<file path="src/rtl/sonata_pin_debounce.sv">
// rtl/sonata_pin_debounce.sv - per-pin synchroniser, glitch filter, edge pulses and sticky edge flags
// Conditions raw board inputs before the pinmux; all outputs are registered.
module sonata_pin_debounce #(
    parameter int                  NUM_PINS    = 8,
    parameter int                  SYNC_STAGES = 2,
    parameter int                  CNT_W       = 16,
    parameter logic [NUM_PINS-1:0] RESET_VAL   = '1
) (
    input  logic                clk_i,
    input  logic                rst_i,
    input  logic [NUM_PINS-1:0] pins_i,
    input  logic [CNT_W-1:0]    debounce_cycles_i,
    output logic [NUM_PINS-1:0] pins_o,
    output logic [NUM_PINS-1:0] rise_o,
    output logic [NUM_PINS-1:0] fall_o,
    output logic [NUM_PINS-1:0] event_o,
    input  logic [NUM_PINS-1:0] event_clr_i
);

    logic [NUM_PINS-1:0] sync_q [SYNC_STAGES];
    logic [NUM_PINS-1:0] sync;

    logic [NUM_PINS-1:0] stable_q, stable_d;
    logic [CNT_W-1:0]    cnt_q [NUM_PINS];
    logic [CNT_W-1:0]    cnt_d [NUM_PINS];
    logic [NUM_PINS-1:0] rise_q, rise_d;
    logic [NUM_PINS-1:0] fall_q, fall_d;
    logic [NUM_PINS-1:0] event_q, event_d;

    assign sync = sync_q[SYNC_STAGES-1];

    always_ff @(posedge clk_i) begin
        if (rst_i) begin
            for (int s = 0; s < SYNC_STAGES; s++) begin
                sync_q[s] <= RESET_VAL;
            end
        end else begin
            sync_q[0] <= pins_i;
            for (int s = 1; s < SYNC_STAGES; s++) begin
                sync_q[s] <= sync_q[s-1];
            end
        end
    end

    // Using >= lets a lowered threshold take effect on the very next mismatching cycle.
    always_comb begin
        stable_d = stable_q;
        rise_d   = '0;
        fall_d   = '0;
        for (int i = 0; i < NUM_PINS; i++) begin
            cnt_d[i] = '0;
            if (sync[i] != stable_q[i]) begin
                if (cnt_q[i] >= debounce_cycles_i) begin
                    stable_d[i] = sync[i];
                    rise_d[i]   = sync[i];
                    fall_d[i]   = ~sync[i];
                end else begin
                    cnt_d[i] = cnt_q[i] + CNT_W'(1);
                end
            end
        end
        event_d = (event_q & ~event_clr_i) | rise_q | fall_q;
    end

    always_ff @(posedge clk_i) begin
        if (rst_i) begin
            stable_q <= RESET_VAL;
            rise_q   <= '0;
            fall_q   <= '0;
            event_q  <= '0;
            for (int i = 0; i < NUM_PINS; i++) begin
                cnt_q[i] <= '0;
            end
        end else begin
            stable_q <= stable_d;
            rise_q   <= rise_d;
            fall_q   <= fall_d;
            event_q  <= event_d;
            for (int i = 0; i < NUM_PINS; i++) begin
                cnt_q[i] <= cnt_d[i];
            end
        end
    end

    assign pins_o  = stable_q;
    assign rise_o  = rise_q;
    assign fall_o  = fall_q;
    assign event_o = event_q;

endmodule

</file>
<file path="config.mk">
export PLATFORM = ihp-sg13g2
export DESIGN_NAME = sonata_pin_debounce
export DESIGN_NICKNAME = d
export VERILOG_FILES = /design/src/rtl/sonata_pin_debounce.sv
export SDC_FILE = /design/constraint.sdc
export NUM_CORES = 1
export LEC_CHECK = 0
export ABC_CLOCK_PERIOD_IN_PS = 3000
export BUFFER_PORTS_ARGS = -buffer_cell sg13g2_buf_2
export CAP_MARGIN = 20
export CORE_MARGIN = 20
export CORE_UTILIZATION = 45
export CTS_CLUSTER_DIAMETER = 100
export DETAILED_ROUTE_END_ITERATION = 12
export PLACE_DENSITY = 0.61
export SETUP_SLACK_MARGIN = 0.15
export SLEW_MARGIN = 20
export SYNTH_ARGS = -nofsm -noshare
export SYNTH_HDL_FRONTEND = slang
export SYNTH_SLANG_ARGS = --single-unit
</file>
<file path="constraint.sdc">
create_clock -name clk_i -period 3 [get_ports clk_i]
set_clock_uncertainty 0.05 [all_clocks]
set_input_delay 0.6 -clock clk_i [delete_from_list [all_inputs] [get_ports clk_i]]
set_output_delay 0.6 -clock clk_i [all_outputs]
set_load 0.01 [all_outputs]
</file>
Word level (Yosys, flattened, before mapping)
Memories as Yosys holds them, arrays and structs flattened.
Index checks and enable logic that the tools add are counted.
Storage, ports and cells
  word-level logic and storage cells: 134
  input bits: 34
  memory bits (writable): 144
  register bits: 32
  memories: 2
Operators by class
  add/sub/neg operators: 8
  equality and inequality tests: 8
  multiplexer cells: 29
  order comparisons: 8
  bitwise gates (word level): 38
  reductions and logical operators: 16
Memory list
  cnt_q: words 8, bits a word 16, rd ports 8, clocked after memory_dff 0, write ports 8, line 24  | logic [CNT_W-1:0] cnt_q [NUM_PINS];
  sync_q: words 2, bits a word 8, rd ports 2, clocked after memory_dff 0, write ports 2, line 20  | logic [NUM_PINS-1:0] sync_q [SYNC_STAGES];
Operator list (number)
  $mux 16: 24
  $add 16x1->16 const B: 8
  $ge 16x16->1: 8
  $not 1->1: 24
  $reduce_or 3->1: 8
  $mux 8: 2
  $or 8x8->8: 2
  $reduce_and 2->1: 8
  $or 1x1->1: 10
  $and 8x8->8: 1
  $ne 1x1->1: 8
  $not 8->8: 1
  $mux 1: 3

Depth between registers and ports, before layout
Gate-level depths: netlist (run 1).
  word-level depth: 4
  depth in mapped cells: 11
  mapped depth without buffers: 7

Worst setup path before layout (run 1)
Ideal clock, no wire load.
  kind: input to register
  from: input port debounce_cycles_i[14]
  to: memory cnt_q[5][6] (netlist: cnt_q[1][22])
  stages: 10
  slack: 1157 ps
  path buffers: 3
  arrival time: 1675 ps
  library setup time: 118 ps
  path through: buf_8 -> xor2_1 -> nor4_1 -> nand4_1 -> nor4_1 -> a21oi_2 -> nand3_1 -> buf_8 -> buf_8 -> nor2_1
RTL lines
  start: declaration: line 12  | input logic [CNT_W-1:0] debounce_cycles_i,
  end: declaration: line 24

==> flow_metrics.py, run 1 <==
metrics = {
    "run_status": {
        "outcome": "complete, but fails checks",
        "violations": "max-fanout violations",
    },
    "drt": {
        "routedWlPerCell_um": 21.00,
        "via_count": 7662,
        "first_iter_violations": 303,
        "postRouteAntennaNets": 0,
        "via_per_inst": 5.339,
        "drc": 0,
        "routed_wl_um": 30140,
        "dr.pass1.iters": 4,
    },
    "critical_path": {
        "critPathMostFrequentCell": "buf_1",
        "worst-path-stages": 10,
        "r2r_start": "cnt_q[1][46]$_SDFF_PP0_",
        "path_class": "in -> reg",
        "cp_max_fo": 8,
        "cp-start-kind": "primary input",
        "crit_chain": "buf_2 -> buf_1 -> buf_1 -> inv_1 -> nor2_1 -> nor4_1 -> a221oi_1 -> nand3_1 -> buf_1 -> nor2_1",
        "critPathLaunch": "debounce_cycles_i[14]",
        "rrSetupSlack_ns": 1.20,
        "worstRegToRegCells": 8,
        "timing.rr.end": "cnt_q[1][35]$_SDFF_PP0_",
        "cpPeakStageDelay_ns": 0.35,
        "cpMaxStageDelayCell": "nand3_1",
        "worstPathArrival_ns": 2.35,
        "crit_path_end_kind": "flip-flop",
        "cp.required_ns": 3.20,
        "worst-path-buf-inv": 5,
        "critPathTopFamily": "buffers and inverters",
    },
    "placed_design": {
        "place_area_mm2": 0.01977,
        "dp_hpwl_um": 23470,
        "dp.cells": 1370,
        "io_buffers": 65,
        "gp_congestion": 0.4942,
    },
    "global_route": {
        "grt_pass1_vias": 7704,
        "grtUsageTotal_pct": 6.810,
        "grt_max_degree": 17,
        "grt_pass1_wl_um": 49410,
        "antenna_found_initial": 0,
        "grt-ovfl-total": 0,
    },
    "yosys": {
        "yosysWarnings": 1,
        "syn_area_mm2": 0.01889,
        "ys.flop_type": "dfrbpq_1",
        "synth_top_area_share_pct": 45.65,
        "yosysTopAreaCell": "dfrbpq_1",
        "ys_ff_latch": 176,
        "synthDistinctLibCells": 34,
        "syn_inst": 1194,
        "ys_top_cells_by_area": "dfrbpq_1 (46%), xnor2_1 (6.3%), nor2_1 (6.0%), xor2_1 (5.2%), nand2b_1 (5.1%)",
        "syn_avg_cell_area_um2": 15.82,
        "yosysSeqAreaShare_pct": 45.65,
    },
    "min_path": {
        "worstHoldEndpoint": "sync_q[0][15]$_SDFF_PP1_",
        "worstHoldPathCells": 1,
        "hold_class": "reg -> reg",
        "hold_start": "sync_q[0][7]$_SDFF_PP1_",
    },
    "timing": {
        "drv_slew": 0,
        "finalSetupTns_ns": 0,
        "hold_viol": 0,
        "rsz0062_at_grt": "false",
        "min_period_over_period_pct": 71.78,
        "relSlewSlack_pct": 84.12,
        "setup-violations-final": 0,
        "drv_fanout": 1,
        "fin_crit_ns": 2.153,
        "tightest_slew_ns": 0.3981,
        "fmax_mhz": 464.4,
    },
    "clock_network": {
        "clock_latency_ns": 0.37,
        "postCtsHoldBufs": 0,
        "cts.htree.levels": 5,
        "clk_pin_slew_ns": 0.03,
        "post_cts_resized": 0,
        "cts_tree": "built",
        "cts_sinks": 176,
        "cts_root_buffer": "buf_8",
        "cts_buffer_depth": 3,
        "postCtsSetupBuffers": 0,
        "cts_buffers": 49,
    },
    "power_and_ir_drop": {
        "max-vdd-ir-drop_v": 0.004914,
        "leakagePower_uw": 1.327,
        "powerDensity_mw_per_mm2": 268.1,
    },
    "cells_and_area": {
        "layout.nets": 1455,
        "syn_to_final_growth_pct": 13.09,
        "drive_above_1_share_pct": 8.990,
        "final_cell_mix": "dfrbpq_1 (176), tiehi (176), nor2_1 (156), nand2b_1 (106), xnor2_1 (82)",
        "antenna_cells": 0,
        "num-fill-cells": 2309,
        "postLayoutCellArea_mm2": 0.02136,
        "instances_no_fill": 1435,
    },
    "die": {
        "num_rows": 53,
        "initial_core_util_pct": 46.10,
        "die_w_um": 244.9,
        "pin_count": 66,
        "nWellTaps": 0,
        "die_area_mm2": 0.05996,
        "die_y_um": 244.9,
        "core_area_mm2": 0.04097,
    },
    "flow_run": {
        "drv_cap": 0,
    },
}
-- kinds of logic after synthesis --
logic type,Yosys count,synth area share (%)
muxes,1,0.09607
AOI/OAI and AO/OA,137,7.454
buffers and inverters,166,8.627
DFF,176,45.65
other,1,0.03843
and+or+nand+nor,563,26.60
xor gates and xnor gates,150,11.53
-- worst max-delay path by stage --
stage / to
6_report: cnt_q[1][2]$_SDFF_PP0_
5_1_grt: cnt_q[1][2]$_SDFF_PP0_
4_1_cts: cnt_q[1][6]$_SDFF_PP0_
3_5_place_dp: cnt_q[1][3]$_SDFF_PP0_
3_3_place_gp: cnt_q[1][3]$_SDFF_PP0_
2_1_floorplan: cnt_q[1][22]$_SDFF_PP0_
-- cell usage after synthesis, types with 35 or more instances --
master	count
dfrbpq_1	176
nor2_1	156
nand2b_1	106
xnor2_1	82
nor2b_1	75
xor2_1	68
inv_1	53
o21ai_1	53
a21oi_1	50
nand2_1	49
nand3_1	43
buf_2	40
buf_1	35
-- through the flow --
stage | utilization (%) | power, uW | setup WS, ns | hold slack, ns
6_report | 52.14 | 5726 | 0.8467 | 0.2302
5_1_grt | 52.14 | 5896 | 0.6358 | 0.2437
4_1_cts | 52.14 | 5760 | 0.8186 | 0.2290
3_5_place_dp | 48.25 | 3370 | 0.4198 | 0.2199
3_3_place_gp | 48.25 | 3367 | 0.4708 | 0.2197
2_1_floorplan | - | 3340 | 1.157 | 0.2071
-- flip-flops by register name, indices dropped and copies added (netlist names) --
name     flops
cnt_q      128
fall_o       8
pins_o       8
sync_q      16
event_o      8
rise_o       8
-- per-layer routing --
layer,wire length (um),vias to the layer above,GRT usage (%)
Metal5,0,-,0
Metal2,18050,3250,18.10
Metal4,313,0,0
Metal1,-,4335,-
Metal3,11780,77,10.03
-- where the power goes --
part | switching (uW) | internal (uW) | total (uW)
clock | 783 | 1600 | 2380
sequential | 5.60 | 3160 | 3160
combinational | 112 | 70.2 | 183
-- cell type report --
| type | instances | area [um2] | share of cell area [%] |
|---|---|---|---|
| clock buffer | 49 | 1504 | 7.042 |
| tie | 176 | 1277 | 5.980 |
| sequential | 176 | 8622 | 40.37 |
| timing repair buffer | 114 | 952.6 | 4.460 |
| inverter | 53 | 288.5 | 1.351 |
| clock inverter | 16 | 87.09 | 0.4077 |
| multi-input combinational | 851 | 8627 | 40.39 |
No activity file was read; power rests on OpenSTA's default activity.
==> run 2, diff against run 1 <==
Settings changed: ABC_AREA set to 1, ABC_CLOCK_PERIOD_IN_PS 3000 to 1800, PLACE_DENSITY 0.61 to 0.64.
Clock period 3 ns to 1.8 ns, I/O delays scaled along.
==> flow_metrics.py, run 2 <==
metrics = {
    "timing": {
        "min_period_over_period_pct": 88.45,
        "setup-violations-final": 0,
        "rsz0062_at_grt": "true",
        "hold_viol": 0,
        "fmax_mhz": 628.1,
        "tightest_slew_ns": 0.2658,
        "fin_crit_ns": 1.592,
        "drv_slew": 0,
        "drv_fanout": 1,
        "relSlewSlack_pct": 89.40,
    },
    "power_and_ir_drop": {
        "clock_power_share_pct": 41.6,
        "seqPwrFrac_pct": 55.4,
        "combPwrFrac_pct": 3.1,
        "swShare_pct": 15.60,
        "p_int_uw": 8029,
        "leakagePower_uw": 1.100,
        "max-vdd-ir-drop_v": 0.007747,
        "switchingPower_uw": 1485,
        "powerDensity_mw_per_mm2": 432.8,
    },
    "run_status": {
        "outcome": "complete, but fails checks",
        "violations": "max-fanout violations",
    },
    "critical_path": {
        "worstRegToRegCells": 14,
        "crit_path_end_kind": "flip-flop",
        "cp.required_ns": 2.00,
        "rrSetupSlack_ns": 0.21,
        "timing.rr.end": "cnt_q[1][14]$_SDFF_PP0_",
        "cp-start-kind": "flip-flop",
        "path_class": "reg -> reg",
        "cp_max_fo": 4,
        "r2r_start": "cnt_q[1][0]$_SDFF_PP0_",
        "worstPathArrival_ns": 1.79,
    },
    "yosys": {
        "syn_area_mm2": 0.01771,
        "synth_top_area_share_pct": 48.70,
        "ys_top_cells_by_area": "dfrbpq_1 (49%), nor2_1 (10%), nand2_1 (7.5%), nor3_1 (5.8%), inv_1 (5.3%)",
        "ys_ff_latch": 176,
        "synth_most_common_cell": "nor2_1",
        "ys.flop_type": "dfrbpq_1",
        "yosysSeqAreaShare_pct": 48.70,
        "syn_inst": 1277,
        "ys_top_cells_by_count": "nor2_1 (252), nand2_1 (184), dfrbpq_1 (176)",
        "syn_avg_cell_area_um2": 13.87,
        "yosysTopAreaCell": "dfrbpq_1",
        "yosysWarnings": 1,
        "synthDistinctLibCells": 31,
    },
    "die": {
        "initial_core_util_pct": 46.44,
        "nWellTaps": 0,
        "die_w_um": 238.4,
        "num_rows": 51,
        "die_area_mm2": 0.05682,
        "core_area_mm2": 0.03812,
        "pin_count": 66,
        "die_y_um": 238.4,
    },
    "global_route": {
        "grt.metal2_usage_pct": 17.83,
        "use_metal3_pct": 11.13,
        "grt_max_degree": 17,
        "grt_pass1_wl_um": 48480,
        "grtUsageTotal_pct": 7.061,
        "grt-ovfl-total": 0,
        "grt_use_metal4_pct": 0,
        "antenna_found_initial": 0,
        "top_usage_layer": "Metal2",
        "grt_pass1_vias": 7976,
    },
    "cells_and_area": {
        "regArea_mm2": 0.008651,
        "drive_above_1_share_pct": 14.99,
        "post-route-util_pct": 57.67,
        "instances_no_fill": 1681,
        "layout_commonest_cell": "nor2_1",
        "num-fill-cells": 2177,
        "top_regs": "cnt_q: 128 flops, sync_q: 16 flops",
        "antenna_cells": 0,
        "largest_register": "cnt_q",
        "syn_to_final_growth_pct": 24.16,
        "final_cell_mix": "nor2_1 (251), inv_1 (187), nand2_1 (182), tiehi (176), dfrbpq_1 (160)",
        "layout.nets": 1701,
        "largest_reg_flops": 128,
        "multi_input_area_mm2": 0.007673,
    },
    "drt": {
        "routedWlPerCell_um": 18.31,
        "dr.pass1.iters": 4,
        "first_iter_violations": 311,
        "via_count": 8308,
        "postRouteAntennaNets": 0,
        "drc": 0,
        "routed_wl_um": 30780,
        "via_per_inst": 4.942,
    },
    "placed_design": {
        "dp.cells": 1550,
        "dp_hpwl_um": 24030,
        "gp_congestion": 0.5084,
        "io_buffers": 65,
    },
    "clock_network": {
        "cts_root_buffer": "buf_8",
        "cts.htree.levels": 5,
        "cts_tree": "built",
        "postCtsHoldBufs": 0,
        "cts_sinks": 176,
        "clk_pin_slew_ns": 0.03,
        "cts_buffers": 49,
        "clock_latency_ns": 0.37,
        "cts_buffer_depth": 3,
    },
    "flow_run": {
        "drv_cap": 0,
    },
    "min_path": {
        "hold_class": "in -> reg",
        "hold_start": "pins_i[3]",
        "worstHoldEndpoint": "sync_q[0][3]$_SDFF_PP1_",
        "worstHoldPathCells": 2,
    },
}
-- run 2: cell count changes in the layout (fill, tap and decap cells not counted), sizes merged, moves of 21 or more --
cell,change
xor2,-59
nor2,+118
buf,+92
nor3,+109
nand2b,-67
inv,+126
nor2b,-54
xnor2,-72
a221oi,-21
and4,-24
a22oi,+32
nand2,+169
-- run 2: per-stage QoR --
stage / cell area (um2) / setup WS, ns / hold slack (ns) / total power [uW] / setup TNS, ns
final: 21990 / 0.2079 / 0.09669 / 9514 / 0
after floorplan: 18980 / 0.2312 / 0.2026 / 5503 / 0
after CTS: 21430 / 0.1584 / 0.06410 / 9575 / 0
after global routing: 21990 / 0.08377 / 0.05820 / 9811 / 0
after global placement: 19840 / -0.1605 / 0.2047 / 5593 / -2.420
after detailed placement: 19840 / -0.1768 / 0.2051 / 5598 / -2.692
-- run 2: final cells by class --
type / count / area share [%]
clock buffers: 49 / 6.842
clock inverters: 16 / 0.3961
inverters: 179 / 4.498
multi-input cells: 879 / 34.90
flip-flops and latches: 176 / 39.35
tie cells: 176 / 5.810
repair buffers: 206 / 8.203
-- run 2: kinds of logic after synthesis --
family	after synthesis	share of synthesized area, %
AOI/OAI and AO/OA	111	6.212
xor gates and xnor gates	19	1.558
buffers and inverters	221	8.034
DFF	176	48.70
other	1	0.04099
and+or+nand+nor	749	35.46
-- run 2: what timing repair did --
action,CTS,global route
gates resized for setup,0,25
setup endpoints to repair,0,40
setup buffers,0,66
endpoints found under the hold margin,0,0
-- run 2: metal layers --
metal	part of all wire [%]	wire, um	vias up
Metal5	0	0	-
Metal4	1.8	549	0
Metal3	42	12840	92
Metal2	57	17390	3391
Metal1	-	-	4825
-- run 2: worst max-delay path, stage by stage, from the launching register on --
cell and delay, ns:
dfrbpq_1 0.21, nand2_2 0.07, nor2_2 0.08, nand2_2 0.07
nor2_2 0.08, nand2_2 0.07, nor2_2 0.09, nand2_2 0.08
nor3_2 0.15, nand2_2 0.09, nor3_2 0.16, nand2_1 0.10
nand2b_1 0.05, nand2_1 0.05, nor2_1 0.05
-- run 2: power groups by stage --
stage | clock network, uW | logic (uW) | registers [uW]
finish | 3950 | 291 | 5270
global route | 4210 | 335 | 5270
CTS | 4020 | 286 | 5270
detailed placement | 0 | 285 | 5310
global placement | 0 | 280 | 5310
floorplan | 0 | 192 | 5310
-- run 2: how the worst max path moves through the flow --
stage | start | endpoint | slack [ns] | cells after the start
final | cnt_q[1][0]$_SDFF_PP0_ | cnt_q[1][14]$_SDFF_PP0_ | 0.21 | 14
after global routing | cnt_q[0][33]$_SDFF_PP0_ | cnt_q[0][46]$_SDFF_PP0_ | 0.08 | 14
after CTS | cnt_q[0][3]$_SDFF_PP0_ | cnt_q[0][13]$_SDFF_PP0_ | 0.16 | 10
after detailed placement | debounce_cycles_i[7] | cnt_q[0][12]$_SDFF_PP0_ | -0.18 | 11
after global placement | debounce_cycles_i[2] | cnt_q[0][12]$_SDFF_PP0_ | -0.16 | 11
after floorplan | debounce_cycles_i[2] | cnt_q[0][60]$_SDFF_PP0_ | 0.23 | 15
==> run 3, diff against run 2 <==
Settings changed: PLACE_DENSITY 0.64 to unset, PLACE_DENSITY_LB_ADDON set to 0.08.
==> flow_metrics.py, run 3 (synthesized netlist as in run 2, its figures left out) <==
metrics = {
    "global_route": {
        "grtUsageTotal_pct": 7.223,
        "grt_pass1_vias": 8402,
        "antenna_found_initial": 0,
        "grt-ovfl-total": 0,
        "grt_max_degree": 17,
        "grt_pass1_wl_um": 49790,
    },
    "critical_path": {
        "cpMaxStageDelayCell": "dfrbpq_1",
        "cpPeakStageDelay_ns": 0.21,
        "cp-start-kind": "flip-flop",
        "crit_path_end_kind": "flip-flop",
        "worst-path-stages": 13,
        "path_class": "reg -> reg",
        "cp_max_fo": 4,
        "critPathTopFamily": "simple AND/OR/NAND/NOR gates",
        "worstPathArrival_ns": 1.79,
        "crit_chain": "inv_1 -> nor2_2 -> nand2_2 -> nor2b_2 -> nand2_2 -> nor2b_2 -> nand2_2 -> nor2_2 -> nand3_1 -> nor3_2 -> nand3_1 -> nand2_1 -> nor2_1",
        "worstRegToRegCells": 13,
        "worst-path-buf-inv": 1,
        "cp.required_ns": 2.02,
        "critPathMostFrequentCell": "nand2_2",
    },
    "die": {
        "initial_core_util_pct": 46.44,
        "die_area_mm2": 0.05682,
        "core_area_mm2": 0.03812,
        "die_y_um": 238.4,
        "pin_count": 66,
        "die_w_um": 238.4,
        "num_rows": 51,
        "nWellTaps": 0,
    },
    "clock_network": {
        "cts.htree.levels": 5,
        "cts_tree": "built",
        "cts_buffer_depth": 3,
        "cts_buffers": 49,
        "cts_sinks": 176,
        "cts_root_buffer": "buf_8",
        "clock_latency_ns": 0.38,
        "clk_pin_slew_ns": 0.03,
        "postCtsHoldBufs": 0,
    },
    "drt": {
        "dr.pass1.iters": 4,
        "routed_wl_um": 30520,
        "routedWlPerCell_um": 18.25,
        "via_count": 8179,
        "drc": 0,
        "via_per_inst": 4.892,
        "first_iter_violations": 270,
        "postRouteAntennaNets": 0,
    },
    "power_and_ir_drop": {
        "p_int_uw": 8039,
        "powerDensity_mw_per_mm2": 434.4,
        "seqPwrFrac_pct": 55.2,
        "combPwrFrac_pct": 3.2,
        "switchingPower_uw": 1509,
        "max-vdd-ir-drop_v": 0.008930,
        "power_uw": 9549,
        "clock_power_share_pct": 41.6,
        "swShare_pct": 15.80,
        "leakagePower_uw": 1.100,
    },
    "placed_design": {
        "gp_congestion": 0.5001,
        "place_area_mm2": 0.02007,
        "place_ws_ns": -0.1683,
        "io_buffers": 65,
        "dp_hpwl_um": 24160,
    },
    "timing": {
        "rsz0062_at_grt": "true",
        "holdWs_ns": 0.08780,
        "drv_slew": 0,
        "fin_crit_ns": 1.571,
        "relSlewSlack_pct": 89.58,
        "fmax_mhz": 636.5,
        "finalWorstSetupSlack_ns": 0.2288,
        "finalSetupTns_ns": 0,
        "min_period_over_period_pct": 87.29,
        "drv_fanout": 1,
        "setup-violations-final": 0,
        "hold_viol": 0,
        "tightest_slew_ns": 0.2613,
    },
    "cells_and_area": {
        "drive_above_1_share_pct": 15.31,
        "syn_to_final_growth_pct": 24.14,
        "layout.nets": 1692,
        "final_cell_mix": "nor2_1 (252), inv_1 (188), nand2_1 (182), tiehi (176), dfrbpq_1 (170)",
        "top_regs": "cnt_q: 128 flops, sync_q: 16 flops",
        "regArea_mm2": 0.008633,
        "antenna_cells": 0,
        "largest_reg_flops": 128,
        "layout_commonest_cell": "nor2_1",
        "largest_register": "cnt_q",
        "multi_input_area_mm2": 0.007671,
        "postLayoutCellArea_mm2": 0.02198,
        "num-fill-cells": 2176,
    },
    "min_path": {
        "worstHoldPathCells": 2,
        "hold_class": "in -> reg",
    },
    "flow_run": {
        "drv_cap": 0,
    },
    "run_status": {
        "violations": "max-fanout violations",
        "outcome": "complete, but fails checks",
    },
}
-- run 3: changes by cell type in the layout (fill, tap and decap cells not counted), sizes merged --
cell	before	now
buf	255	246
-- run 3: stage by stage --
step           util [%]  cells
2_1_floorplan         -   1452
3_3_place_gp      52.64   1569
3_5_place_dp      52.64   1569
4_1_cts           56.81   1634
5_1_grt           57.66   1672
6_report          57.66   1672
-- run 3: power groups by stage --
stage                     clock (uW)  combinational [uW]  sequential, uW
final                           3980                 305            5270
after global routing            4230                 353            5270
after detailed placement           0                 303            5310
after floorplan                    0                 192            5310
after CTS                       4040                 304            5270
after global placement             0                 301            5310
-- run 3: repair_timing --
action	4_1_cts	5_1_grt
endpoints found under the setup margin	0	44
resized for setup	0	12
setup buffers	0	38
endpoints found under the hold margin	0	0
-- run 3: worst paths after layout --
check | start | endpoint | slack [ns]
max reg2reg | cnt_q[0][50]$_SDFF_PP0_ | cnt_q[0][62]$_SDFF_PP0_ | 0.23
min reg2reg | sync_q[0][7]$_SDFF_PP1_ | sync_q[0][15]$_SDFF_PP1_ | 0.21
max | cnt_q[0][50]$_SDFF_PP0_ | cnt_q[0][62]$_SDFF_PP0_ | 0.23
min | pins_i[3] | sync_q[0][3]$_SDFF_PP1_ | 0.09
-- run 3: cell type report --
class | count | share of cell area, %
Tie cell | 176 | 5.811
Clock buffer | 49 | 6.843
Multi-Input combinational cell | 879 | 34.90
Inverter | 179 | 4.490
Clock inverter | 16 | 0.3962
Sequential cell | 176 | 39.27
Timing Repair Buffer | 197 | 8.287
-- run 3: per-layer routing --
| layer | track usage (%) | vias to the layer above | wire length (um) |
|---|---|---|---|
| Metal1 | - | 4791 | - |
| Metal2 | 17.62 | 3323 | 16950 |
| Metal3 | 11.86 | 63 | 13230 |
| Metal4 | 0 | 2 | 334 |
| Metal5 | 0 | - | 8 |
-- run 3: worst reg2reg max path: stages (launching register included) --
cell and delay, ns:
dfrbpq_1 0.21, inv_1 0.07, nor2_2 0.09, nand2_2 0.07
nor2b_2 0.08, nand2_2 0.07, nor2b_2 0.08, nand2_2 0.07
nor2_2 0.09, nand3_1 0.17, nor3_2 0.17, nand3_1 0.14
nand2_1 0.07, nor2_1 0.03
